===== config.mk =====
export PLATFORM = asap7
export DESIGN_NAME = dmem_arbiter
export DESIGN_NICKNAME = d
export VERILOG_FILES = /design/src/rtl/dmem_arb_pkg.sv /design/src/rtl/dmem_arb_rsp.sv /design/src/rtl/dmem_arbiter.sv
export SDC_FILE = /design/constraint.sdc
export NUM_CORES = 1
export LEC_CHECK = 0
export BUFFER_PORTS_ARGS = -buffer_cell BUFx2_ASAP7_75t_R
export CAP_MARGIN = 20
export CORE_MARGIN = 1
export CORE_UTILIZATION = 45
export CORNER = WC
export CTS_CLUSTER_SIZE = 20
export DETAILED_ROUTE_END_ITERATION = 8
export PLACE_DENSITY = 0.91
export SLEW_MARGIN = 20
export SYNTH_ARGS = -nofsm -noshare
export SYNTH_HDL_FRONTEND = slang
export SYNTH_SLANG_ARGS = --single-unit
export TNS_END_PERCENT = 1

===== constraint.sdc =====
# times in ps, capacitances in fF
create_clock -name i_clk -period 910 [get_ports i_clk]
set_clock_uncertainty 15 [all_clocks]
set_input_delay 45.5 -clock i_clk [delete_from_list [all_inputs] [get_ports i_clk]]
set_output_delay 45.5 -clock i_clk [all_outputs]
set_load 10 [all_outputs]

===== src/rtl/dmem_arb_pkg.sv =====
// dmem_arb_pkg: shared arbiter state encoding and default memory geometry
package dmem_arb_pkg;
    localparam int DMEM_AW = 13;
    localparam int DMEM_DW = 32;
    typedef enum logic [1:0] {
        ARB_IDLE,
        ARB_LOCK0,
        ARB_LOCK1
    } arb_state_e;
endpackage


===== src/rtl/dmem_arb_rsp.sv =====
// dmem_arb_rsp: per-port read response, one-cycle valid pulse with data held until the next read
module dmem_arb_rsp import dmem_arb_pkg::*; #(
    parameter int DW = DMEM_DW
) (
    input  logic          i_clk,
    input  logic          i_rst_n,
    input  logic          i_cap,
    input  logic [DW-1:0] i_data,
    output logic          o_rvalid,
    output logic [DW-1:0] o_rdata
);
    logic          r_rvalid;
    logic [DW-1:0] r_rdata;
    always_ff @(posedge i_clk) begin
        if (!i_rst_n) begin
            r_rvalid <= 1'b0;
            r_rdata  <= '0;
        end else begin
            r_rvalid <= i_cap;
            if (i_cap) r_rdata <= i_data;
        end
    end
    assign o_rvalid = r_rvalid;
    assign o_rdata  = r_rdata;
endmodule


===== src/rtl/dmem_arbiter.sv =====
// dmem_arbiter: two-port round-robin data memory arbiter with bounded ownership locking
module dmem_arbiter import dmem_arb_pkg::*; #(
    parameter int AW       = DMEM_AW,
    parameter int DW       = DMEM_DW,
    parameter int LOCK_MAX = 16
) (
    input  logic          i_clk,
    input  logic          i_rst_n,
    input  logic          i_req_0,
    input  logic          i_we_0,
    input  logic [AW-1:0] i_addr_0,
    input  logic [DW-1:0] i_wdata_0,
    input  logic          i_lock_0,
    output logic          o_gnt_0,
    output logic          o_rvalid_0,
    output logic [DW-1:0] o_rdata_0,
    input  logic          i_req_1,
    input  logic          i_we_1,
    input  logic [AW-1:0] i_addr_1,
    input  logic [DW-1:0] i_wdata_1,
    input  logic          i_lock_1,
    output logic          o_gnt_1,
    output logic          o_rvalid_1,
    output logic [DW-1:0] o_rdata_1,
    output logic [AW-1:0] o_mem_A,
    output logic [DW-1:0] o_mem_WD,
    output logic          o_mem_WE,
    input  logic [DW-1:0] i_mem_RD
);
    localparam int CW = $clog2(LOCK_MAX + 1);

    arb_state_e    r_state, w_state_nx;
    logic          r_ptr, w_ptr_nx;
    logic [CW-1:0] r_cnt, w_cnt_nx;
    logic          w_gnt_0, w_gnt_1, w_lock;

    always_ff @(posedge i_clk) begin
        if (!i_rst_n) begin
            r_state <= ARB_IDLE;
            r_ptr   <= 1'b0;
            r_cnt   <= '0;
        end else begin
            r_state <= w_state_nx;
            r_ptr   <= w_ptr_nx;
            r_cnt   <= w_cnt_nx;
        end
    end

    always_comb begin
        w_gnt_0    = 1'b0;
        w_gnt_1    = 1'b0;
        w_state_nx = r_state;
        w_ptr_nx   = r_ptr;
        w_cnt_nx   = r_cnt;
        case (r_state)
            ARB_LOCK0: w_gnt_0 = i_req_0;
            ARB_LOCK1: w_gnt_1 = i_req_1;
            default: begin
                w_gnt_0 = i_req_0 & (~i_req_1 | ~r_ptr);
                w_gnt_1 = i_req_1 & (~i_req_0 | r_ptr);
            end
        endcase
        w_gnt_0 = w_gnt_0 & i_rst_n;
        w_gnt_1 = w_gnt_1 & i_rst_n;
        w_lock  = w_gnt_1 ? i_lock_1 : i_lock_0;
        // pointer always hands priority to the port that did not just win
        if (w_gnt_0 | w_gnt_1) begin
            w_ptr_nx = w_gnt_0;
            if (r_state == ARB_IDLE) begin
                if (w_lock && LOCK_MAX > 1) begin
                    w_state_nx = w_gnt_1 ? ARB_LOCK1 : ARB_LOCK0;
                    w_cnt_nx   = CW'(1);
                end
            end else begin
                w_cnt_nx = r_cnt + CW'(1);
                if (!w_lock || w_cnt_nx == CW'(LOCK_MAX)) begin
                    w_state_nx = ARB_IDLE;
                    w_cnt_nx   = '0;
                end
            end
        end else if ((r_state == ARB_LOCK0 && !i_req_0 && !i_lock_0) ||
                     (r_state == ARB_LOCK1 && !i_req_1 && !i_lock_1)) begin
            w_state_nx = ARB_IDLE;
            w_cnt_nx   = '0;
        end
    end

    assign o_gnt_0  = w_gnt_0;
    assign o_gnt_1  = w_gnt_1;
    assign o_mem_WE = (w_gnt_0 & i_we_0) | (w_gnt_1 & i_we_1);
    assign o_mem_A  = w_gnt_0 ? i_addr_0 : w_gnt_1 ? i_addr_1 : '0;
    assign o_mem_WD = w_gnt_0 ? i_wdata_0 : w_gnt_1 ? i_wdata_1 : '0;

    dmem_arb_rsp #(.DW(DW)) u_rsp_0 (
        .i_clk    (i_clk),
        .i_rst_n  (i_rst_n),
        .i_cap    (w_gnt_0 & ~i_we_0),
        .i_data   (i_mem_RD),
        .o_rvalid (o_rvalid_0),
        .o_rdata  (o_rdata_0)
    );

    dmem_arb_rsp #(.DW(DW)) u_rsp_1 (
        .i_clk    (i_clk),
        .i_rst_n  (i_rst_n),
        .i_cap    (w_gnt_1 & ~i_we_1),
        .i_data   (i_mem_RD),
        .o_rvalid (o_rvalid_1),
        .o_rdata  (o_rdata_1)
    );
endmodule


==> run_results.csv, run 1 <==
group,metric,value,unit
worst_setup_path,worst-setup-path-type,"register to primary output",
worst_setup_path,worstSetupStartpointType,"register",
worst_setup_path,cp_cell_sequence,"INVx2 > MAJx2 > OR2x2 > INVx1 > BUFx2 > AO22x1 > BUFx2",
sta,hold_viol,0,
layout,fill_cells,664,
worst_setup_path,worst_path_max_delay_cell,"DFFHQNx1",
sta,final.setup.tns,0,ps
floorplan,start_util,46.6,%
route,drtPass1Iterations,4,
pwr,seqPwrFrac,40.8,%
clock_tree,clkTransAtPathRegs,34,ps
route,top_layer_used,"M5",
sta,worst_slew_pin_slew,189,ps
yosys,synth_cell_types,32,
global_route,grt_pass1_vias,4960,
route,drt_iter0_drc,128,
pwr,p_sw,0.0755,mW
pwr,p_per_area,2850,nW/um2
worst_setup_path,cp.required,850,ps
job,maxCapViolCount,0,
sta,grt_setup_unrepaired,"false",
worst_setup_path,arrival,643,ps
floorplan,die_area,180,um2
global_route,grt_remaining_overflow,0,
floorplan,die_w,13.4,um
layout,antennaDiodeCount,0,
pwr,leakagePower,947,nW
pwr,swShare,36.8,%
route,drt_wl_total,1620,um
pwr,clkPwrFrac,24.4,%
layout,design_area,72.0,um2
yosys,yosysSeqAreaShare,36.9,%
yosys,yosys_warnings,1,
run_status,status,"finished clean",
clock_tree,htree_levels,3,
layout,syn2layout_area_growth,23.0,%
sta,slew_headroom,40.9,%
placement,dp_hpwl,1280,um
layout,finalNetCount,767,
floorplan,core,126,um2
clock_tree,root_buffer,"BUFx4",
worst_setup_path,path_max_fanout,27,
yosys,syn-instance-count,476,
placement,gp_congestion,0.593,
yosys,mappedNetlistNets,606,
clock_tree,clock_path_buffers,2,
clock_tree,cts_num_sinks,74,
yosys,yosysTopAreaCellShare,36.9,%
route,wl_m3,705,um
route,vias,4990,
clock_tree,cts_tree,"built",
pwr,share_comb_of_total_power,34.8,%
worst_setup_path,max_stage_delay,109,ps
route,wl_m2,525,um
placement,post_dp_cell_area,70.2,um2
route,ant_nets,0,
clock_tree,clkLatencyLatePin,89,ps
route,dr_wl_m4,209,um
yosys,synth.cell_area,58.5,um2
route,vias_per_cell,6.89,
layout,post-route-util,57.4,%
worst_setup_path,crit_path_frequent_cell,"BUFx2",
floorplan,fp-row-count,41,
worst_setup_path,endpoint_kind,"primary output",
floorplan,die_y,13.4,um
yosys,synth_top_cell_by_area,"DFFHQNx1",
sta,post-route-period-util,77.3,%
global_route,grt_max_degree,52,
placement,io_buffers,243,
sta,fmax,1420,MHz
yosys,synth.ff_latch_count,74,
hold_path,hold_path_class,"input pin to register",
sta,setup_viol,0,
sta,post-route-min-period,703,ps
route,wire_per_inst,2.24,um
route,drc_errors,0,
yosys,ys_top_cells_by_area,"DFFHQNx1 (37%), OA211x2 (13%), AO22x1 (11%)",
global_route,grt_usage,10.6,%
yosys,synth.avg_cell_area,0.123,um2
pwr,peakVddDrop,0.000826,V
floorplan,pin_count,244,
pwr,p_int,0.129,mW
global_route,grt_pass1_wl,2420,um
sta,fin_hold_ws,11.2,ps
sta,slew_viol_final,0,
clock_tree,cts_resized,0,
layout,drive_above_1_share,59.3,%
clock_tree,cts_buffers,9,
## per-layer routing
layer / global-route usage [%] / vias up
M1: - / 1879
M2: 20.7 / 2470
M4: 5.77 / 185
M6: 0 / 0
M3: 19.5 / 456
M7: 0 / -
M5: 6.57 / 0
## final timing paths
path                           start  cells after the start                          endpoint  slack [ps]
max          r_state[0]$_SDFFE_PN0P_                      7                        o_mem_A[3]         207
min                          i_req_0                      4           r_state[0]$_SDFFE_PN0P_          11
max reg2reg  r_state[0]$_SDFFE_PN0P_                      6  u_rsp_1.o_rdata[31]$_SDFFE_PN0P_         345
min reg2reg    r_cnt[4]$_SDFFE_PN0P_                      2             r_cnt[4]$_SDFFE_PN0P_          78
## cell usage after synthesis (all sizes together)
master,count
MAJ,1
OR3,35
BUF,99
AND2,4
AO22,48
NAND2,10
OA211,65
NOR2,2
OA33,1
AOI21,1
AND3,4
OA21,2
OR4,1
AO31,2
DFFHQN,74
AND4,3
OR2,34
INV,78
AO32,1
AO21,2
AO211,1
AOI22,1
OR5,1
OAI21,6
## through the flow
| stage | power (mW) | std cells | setup WS [ps] |
|---|---|---|---|
| 2_1_floorplan | 0.145 | 476 | 379 |
| 3_3_place_gp | 0.157 | 707 | 336 |
| 3_5_place_dp | 0.158 | 707 | 315 |
| 4_1_cts | 0.206 | 724 | 211 |
| 5_1_grt | 0.210 | 724 | 183 |
| 6_report | 0.205 | 724 | 207 |
## layout make-up
class	instances	area (um2)	area share (%)
multi-input combinational	225	24.7	34.3
sequential	74	21.6	30.0
timing repair buffer	249	18.2	25.2
inverter	78	3.47	4.82
tap	82	2.39	3.32
clock buffer	13	1.47	2.04
clock inverter	3	0.248	0.344
## registers in the layout (all words and copies together) (netlist names)
name and cells:
u_rsp_0.o_rvalid 1, r_state 2, u_rsp_1.o_rdata 32, r_cnt 5, u_rsp_1.o_rvalid 1, u_rsp_0.o_rdata 32
r_ptr 1
## power by group through the flow
stage	sequential [mW]	combinational, mW	clock, mW
final	0.0836	0.0713	0.0501
after global placement	0.0865	0.0703	0
after detailed placement	0.0866	0.0711	0
after global routing	0.0837	0.0735	0.0526
after CTS	0.0836	0.0714	0.0506
after floorplan	0.0864	0.0581	0
## kinds of logic after synthesis
kind of cell    share of synthesized area (%)
compound gates                           27.7
fa+ha+maj                               0.224
buf+inv                                  20.9
flops                                    36.9
simple gates                             14.3
## layout by cell type, fill, tap and decap left out
master / n
OR4x1: 1
DFFHQNx1: 74
OA211x2: 65
AOI21x1: 1
NAND2x1: 9
MAJx2: 1
AND3x1: 4
OR2x2: 34
AO22x1: 47
AO32x1: 1
OA33x2: 1
AOI22x1: 1
AND2x2: 4
INVx3: 3
BUFx10: 2
INVx2: 2
NOR2x1: 2
AO31x2: 2
AO22x2: 1
OAI21x1: 6
OR3x2: 1
BUFx4: 9
NAND2x2: 1
BUFx2: 251
OR3x1: 34
OR5x1: 1
AO211x2: 1
OA21x2: 2
AND4x1: 3
INVx1: 75
INVx5: 1
AO21x1: 2
## critical path, delay by kind of cell (launching register included)
| kind | cells | cell delay, ps |
|---|---|---|
| and+or+nand+nor | 1 | 43 |
| buffers and inverters | 4 | 289 |
| adders and majority gates | 1 | 53 |
| AOI/OAI and AO/OA | 1 | 53 |
| DFF | 1 | 109 |
## timing repair
item                                    CTS  global route
endpoints found under the setup margin    0             0
hold buffers                              1             0
endpoints found under the hold margin     1             0
setup buffers                             0             0
No activity file was read; power rests on OpenSTA's default activity.
==> run 2: changes to the inputs <==
- CORE_UTILIZATION: 45 -> 43
- clock period: 910 -> 578 ps (I/O delays scaled with it)
==> run 2 against run 1 <==
Against the previous run:
- cell count grew 5.1%
- power grew 63%
- sequential share of layout area shrank 1.3 points
- global-route usage shrank 0.89 points
- clock power grew 74%
- via count grew 1.5%
- critical endpoint is now o_mem_WD[26]
- largest cell class unchanged
==> run_results.csv, run 2 (synthesis gave the netlist of run 1 again) <==
group,metric,value,unit
worst_setup_path,endpoint,"o_mem_WD[26]",
pwr,power,0.333,mW
route,drc_errors,0,
sta,worst_slew_pin_slew,219,ps
global_route,grt_max_degree,53,
worst_setup_path,worst-setup-path-type,"register to primary output",
placement,preCtsSetupSlack,57.4,ps
pwr,p_per_area,4430,nW/um2
clock_tree,htree_levels,3,
sta,slew_headroom,31.5,%
global_route,grt_pass1_wl,2320,um
clock_tree,clkLatencyLatePin,90,ps
pwr,leakagePower,993,nW
floorplan,die_area,187,um2
worst_setup_path,path_max_fanout,51,
layout,antennaDiodeCount,0,
route,vias,5063,
pwr,peakVddDrop,0.00159,V
floorplan,pin_count,244,
layout,final_common_cell,"BUFx2",
clock_tree,cts_num_sinks,74,
layout,ff_latch_area,21.6,um2
floorplan,die_w,13.7,um
global_route,grt_pass1_vias,4950,
placement,io_buffers,243,
placement,dp_hpwl,1210,um
clock_tree,clkTransAtPathRegs,36,ps
sta,fmax,1810,MHz
worst_setup_path,arrival,509,ps
worst_setup_path,cp_cell_sequence,"INVx1 > AOI22x1 > OAI21x1 > INVx5 > AO22x1 > BUFx2",
route,wire_per_inst,2.04,um
pwr,share_comb_of_total_power,34.5,%
pwr,clkPwrFrac,26.1,%
pwr,p_int,0.211,mW
global_route,grt_usage,9.70,%
sta,hold_viol,0,
clock_tree,cts_buffers,9,
pwr,seqPwrFrac,39.4,%
worst_setup_path,worstSetupStartpointType,"register",
pwr,swShare,36.4,%
layout,multi_input_area,24.7,um2
route,ant_nets,0,
hold_path,hold_path_class,"input pin to register",
sta,layout_setup_ws,25.0,ps
sta,final.setup.tns,0,ps
layout,finalNetCount,803,
layout,syn2layout_area_growth,28.5,%
placement,gp_congestion,0.577,
floorplan,start_util,44.5,%
worst_setup_path,reg2reg_depth,7,
worst_setup_path,r2r_slack,70,ps
sta,slew_viol_final,0,
floorplan,fp-row-count,42,
pwr,p_sw,0.121,mW
worst_setup_path,max_stage_delay,108,ps
sta,post-route-min-period,553,ps
global_route,grt_remaining_overflow,0,
route,vias_per_cell,6.65,
layout,fill_cells,636,
worst_setup_path,cp.required,534,ps
sta,post-route-period-util,95.7,%
floorplan,core,132,um2
worst_setup_path,r2r-start,"r_state[1]$_SDFFE_PN0P_",
sta,setup_viol,0,
worst_setup_path,cp_top_family,"buffers and inverters",
route,drt_iter0_drc,101,
route,drtPass1Iterations,4,
worst_setup_path,endpoint_kind,"primary output",
sta,grt_setup_unrepaired,"false",
layout,final_cell_mix,"BUFx2 (283), INVx1 (75), DFFHQNx1 (74)",
route,dr_wl_m4,218,um
clock_tree,clock_path_buffers,2,
worst_setup_path,rr_endpoint,"u_rsp_0.o_rdata[8]$_SDFFE_PN0P_",
layout,drive_above_1_share,61.4,%
floorplan,die_y,13.7,um
worst_setup_path,startpoint,"r_state[1]$_SDFFE_PN0P_",
run_status,status,"finished clean",
job,maxCapViolCount,0,
route,drt_wl_total,1550,um
worst_setup_path,crit_cells,6,
worst_setup_path,path_buf_inv,3,
worst_setup_path,worst_path_max_delay_cell,"DFFHQNx1",
hold_path,hold_path_startpoint,"i_lock_0",
route,wl_m3,668,um
clock_tree,cts_tree,"built",
route,wl_m2,465,um
clock_tree,root_buffer,"BUFx4",
## run 2: power by group through the flow
stage / Clock (mW) / Sequential [mW] / Combinational [mW]
2_1_floorplan: 0 / 0.136 / 0.0911
3_3_place_gp: 0 / 0.136 / 0.110
3_5_place_dp: 0 / 0.136 / 0.111
4_1_cts: 0.0883 / 0.131 / 0.115
5_1_grt: 0.0917 / 0.131 / 0.119
6_report: 0.0870 / 0.131 / 0.115
## run 2: what timing repair did
| item | 4_1_cts | 5_1_grt |
|---|---|---|
| gates resized for setup | 2 | 4 |
| hold buffers | 36 | 0 |
| endpoints found under the hold margin | 43 | 0 |
| endpoints found under the setup margin | 46 | 46 |
| setup buffers | 1 | 0 |
## run 2: worst min path at each step
stage	to	slack (ps)	cells past startpoint
finish	r_state[0]$_SDFFE_PN0P_	14	5
global route	r_state[0]$_SDFFE_PN0P_	11	4
CTS	r_state[0]$_SDFFE_PN0P_	9	5
detailed placement	u_rsp_0.o_rdata[9]$_SDFFE_PN0P_	74	2
global placement	r_cnt[4]$_SDFFE_PN0P_	73	2
floorplan	r_state[0]$_SDFFE_PN0P_	51	3
## run 2: per-stage QoR
| stage | std cells | hold slack (ps) | utilization (%) | cell area (um2) |
|---|---|---|---|---|
| after floorplan | 476 | 51.1 | - | 58.5 |
| after global placement | 709 | 73.5 | 53.4 | 70.3 |
| after detailed placement | 709 | 73.6 | 53.4 | 70.3 |
| after CTS | 761 | 9.20 | 57.1 | 75.2 |
| after global routing | 761 | 10.7 | 57.1 | 75.2 |
| final | 761 | 14.5 | 57.1 | 75.2 |
## run 2: metal layers
metal,track usage [%],vias up,part of all wire [%]
M6,0,0,0
M1,-,1950,-
M5,5.98,0,13
M4,4.55,188,14
M3,18.5,478,43
M2,18.9,2447,30
M7,0,-,0
## run 2: area by class of cell
cell class	count	share of cell area, %
Multi-Input combinational cell	225	32.8
Clock buffer	11	2.07
Timing Repair Buffer	285	27.7
Clock inverter	4	0.756
Tap cell	84	3.26
Inverter	78	4.65
Sequential cell	74	28.7
## run 2: worst register-to-register path: stages, from the launching register on
cell      delay, ps
DFFHQNx1        108
INVx1            47
AOI22x1          33
OAI21x1          37
INVx5            52
NAND2x2          45
INVx2            71
OA211x2          79
==> run 3: changes to the inputs <==
--- a/constraint.sdc
+++ b/constraint.sdc
@@ -5,2 +5,2 @@
 set_output_delay 28.9 -clock i_clk [all_outputs]
-set_load 10 [all_outputs]
+set_load 5 [all_outputs]
==> run 3 against run 2 <==
Against the previous run:
- combinational power decreased by 21%
- non-clock buffer count increased by 2
- maximum frequency decreased by 1.0%
- critical path type unchanged
==> run_results.csv, run 3 (synthesis gave the netlist of run 1 again) <==
group,metric,value,unit
route,wl_m3,699,um
floorplan,pin_count,244,
layout,stdcell_count,763,
pwr,clkPwrFrac,27.4,%
sta,grt_setup_unrepaired,"false",
route,wl_m2,483,um
floorplan,start_util,44.5,%
clock_tree,clkTransAtPathRegs,33,ps
route,vias_per_cell,6.63,
sta,post-route-min-period,559,ps
sta,slew_headroom,34.0,%
clock_tree,clkLatencyLatePin,90,ps
pwr,peakVddDrop,0.00160,V
worst_setup_path,endpoint_kind,"primary output",
layout,final_cell_mix,"BUFx2 (285), INVx1 (74), DFFHQNx1 (74)",
global_route,grt_remaining_overflow,0,
worst_setup_path,arrival,515,ps
hold_path,worstHoldPathCells,3,
route,drc_errors,0,
run_status,status,"finished clean",
sta,hold_viol,0,
job,maxCapViolCount,0,
floorplan,die_y,13.7,um
placement,gp_congestion,0.585,
sta,post-route-period-util,96.7,%
route,wire_per_inst,2.09,um
clock_tree,cts_num_sinks,74,
floorplan,die_w,13.7,um
clock_tree,cts_tree,"built",
route,drt_iter0_drc,75,
pwr,p_int,0.210,mW
layout,antennaDiodeCount,0,
layout,final_common_cell,"BUFx2",
pwr,p_per_area,4070,nW/um2
sta,final.setup.tns,0,ps
layout,fill_cells,641,
clock_tree,cts_buffers,9,
route,ant_nets,0,
placement,post_dp_cell_area,70.5,um2
placement,dpl.cell_count,711,
placement,dp_hpwl,1240,um
worst_setup_path,worstSetupStartpointType,"register",
worst_setup_path,reg2reg_depth,7,
clock_tree,htree_levels,3,
route,vias,5062,
clock_tree,clock_path_buffers,2,
sta,fmax,1790,MHz
global_route,grt_pass1_vias,4981,
worst_setup_path,worst_path_max_delay_cell,"DFFHQNx1",
global_route,grt_usage,9.86,%
sta,setup_viol,0,
pwr,leakagePower,993,nW
placement,io_buffers,243,
sta,fin_hold_ws,5.57,ps
route,drt_wl_total,1590,um
layout,drive_above_1_share,61.7,%
pwr,p_sw,0.0944,mW
clock_tree,root_buffer,"BUFx4",
worst_setup_path,cp_cell_sequence,"INVx2 > AOI22x1 > OAI21x1 > INVx5 > AO22x1 > BUFx2",
worst_setup_path,worst-setup-path-type,"register to primary output",
layout,design_area,75.1,um2
floorplan,fp-row-count,42,
global_route,grt_max_degree,52,
pwr,share_comb_of_total_power,29.6,%
pwr,seqPwrFrac,43.0,%
sta,slew_viol_final,0,
floorplan,core,132,um2
layout,finalNetCount,805,
floorplan,die_area,187,um2
worst_setup_path,path_max_fanout,51,
sta,worst_slew_pin_slew,211,ps
route,drtPass1Iterations,3,
route,dr_wl_m4,215,um
global_route,grt_pass1_wl,2340,um
pwr,swShare,30.9,%
worst_setup_path,cp.required,534,ps
layout,syn2layout_area_growth,28.2,%
worst_setup_path,max_stage_delay,111,ps
hold_path,hold_path_class,"input pin to register",
## run 3: changes by cell type in the layout (fill, tap and decap cells not counted)
cell          change
CKINVDCx5p33      -1
BUFx6f            -1
BUFx10            +2
INVx6             +1
INVx2             +1
BUFx2             +2
INVx3             -1
BUFx4f            +2
INVx5             -1
INVx1             -1
BUFx24            -1
## run 3: per-stage QoR
step	power [mW]	setup slack (ps)	utilization (%)
floorplan	0.202	118	-
global placement	0.222	90.8	53.5
detailed placement	0.223	76.0	53.5
CTS	0.306	1.25	56.8
global route	0.314	0.618	57.0
finish	0.305	19.2	57.0
## run 3: routing by layer
metal	vias up	track usage, %	part of all wire, %
M1	1954	-	-
M2	2495	19.1	30
M3	434	18.9	44
M4	179	5.31	13
M5	0	5.43	12
M6	0	0	0
M7	-	0	0
## run 3: power groups by stage
| stage | logic [mW] | clock network [mW] | registers [mW] |
|---|---|---|---|
| finish | 0.0903 | 0.0836 | 0.131 |
| global route | 0.0938 | 0.0887 | 0.132 |
| floorplan | 0.0661 | 0 | 0.136 |
| CTS | 0.0899 | 0.0850 | 0.132 |
| global placement | 0.0855 | 0 | 0.136 |
| detailed placement | 0.0865 | 0 | 0.136 |
## run 3: path summary, 6_finish.rpt
check / startpoint / end / slack, ps
min: i_mem_RD[18] / u_rsp_0.o_rdata[18]$_SDFFE_PN0P_ / 6
max reg2reg: r_state[1]$_SDFFE_PN0P_ / u_rsp_0.o_rdata[8]$_SDFFE_PN0P_ / 65
min reg2reg: r_cnt[4]$_SDFFE_PN0P_ / r_cnt[4]$_SDFFE_PN0P_ / 75
max: r_state[1]$_SDFFE_PN0P_ / o_mem_WD[15] / 19
## run 3: cell type report
class	count	area, um2	area share, %
Clock buffer	13	1.65	2.19
Clock inverter	2	0.190	0.252
Inverter	78	3.51	4.68
Multi-Input combinational cell	225	24.7	32.9
Sequential cell	74	21.6	28.7
Tap cell	84	2.45	3.26
Timing Repair Buffer	287	21.0	27.9
## run 3: critical path: cells and delay by family, from the launching register on
| family | cells | cell delay, ps |
|---|---|---|
| buffers and inverters | 3 | 151 |
| flip-flops | 1 | 111 |
| AO/OA/AOI/OAI | 3 | 149 |
## run 3: what timing repair did
| action | CTS | global route |
|---|---|---|
| setup buffers | 0 | 2 |
| endpoints found under the hold margin | 35 | 3 |
| gates resized for setup | 3 | 2 |
| cloned | 0 | 0 |
| setup endpoints to repair | 46 | 46 |
| hold buffers | 34 | 2 |
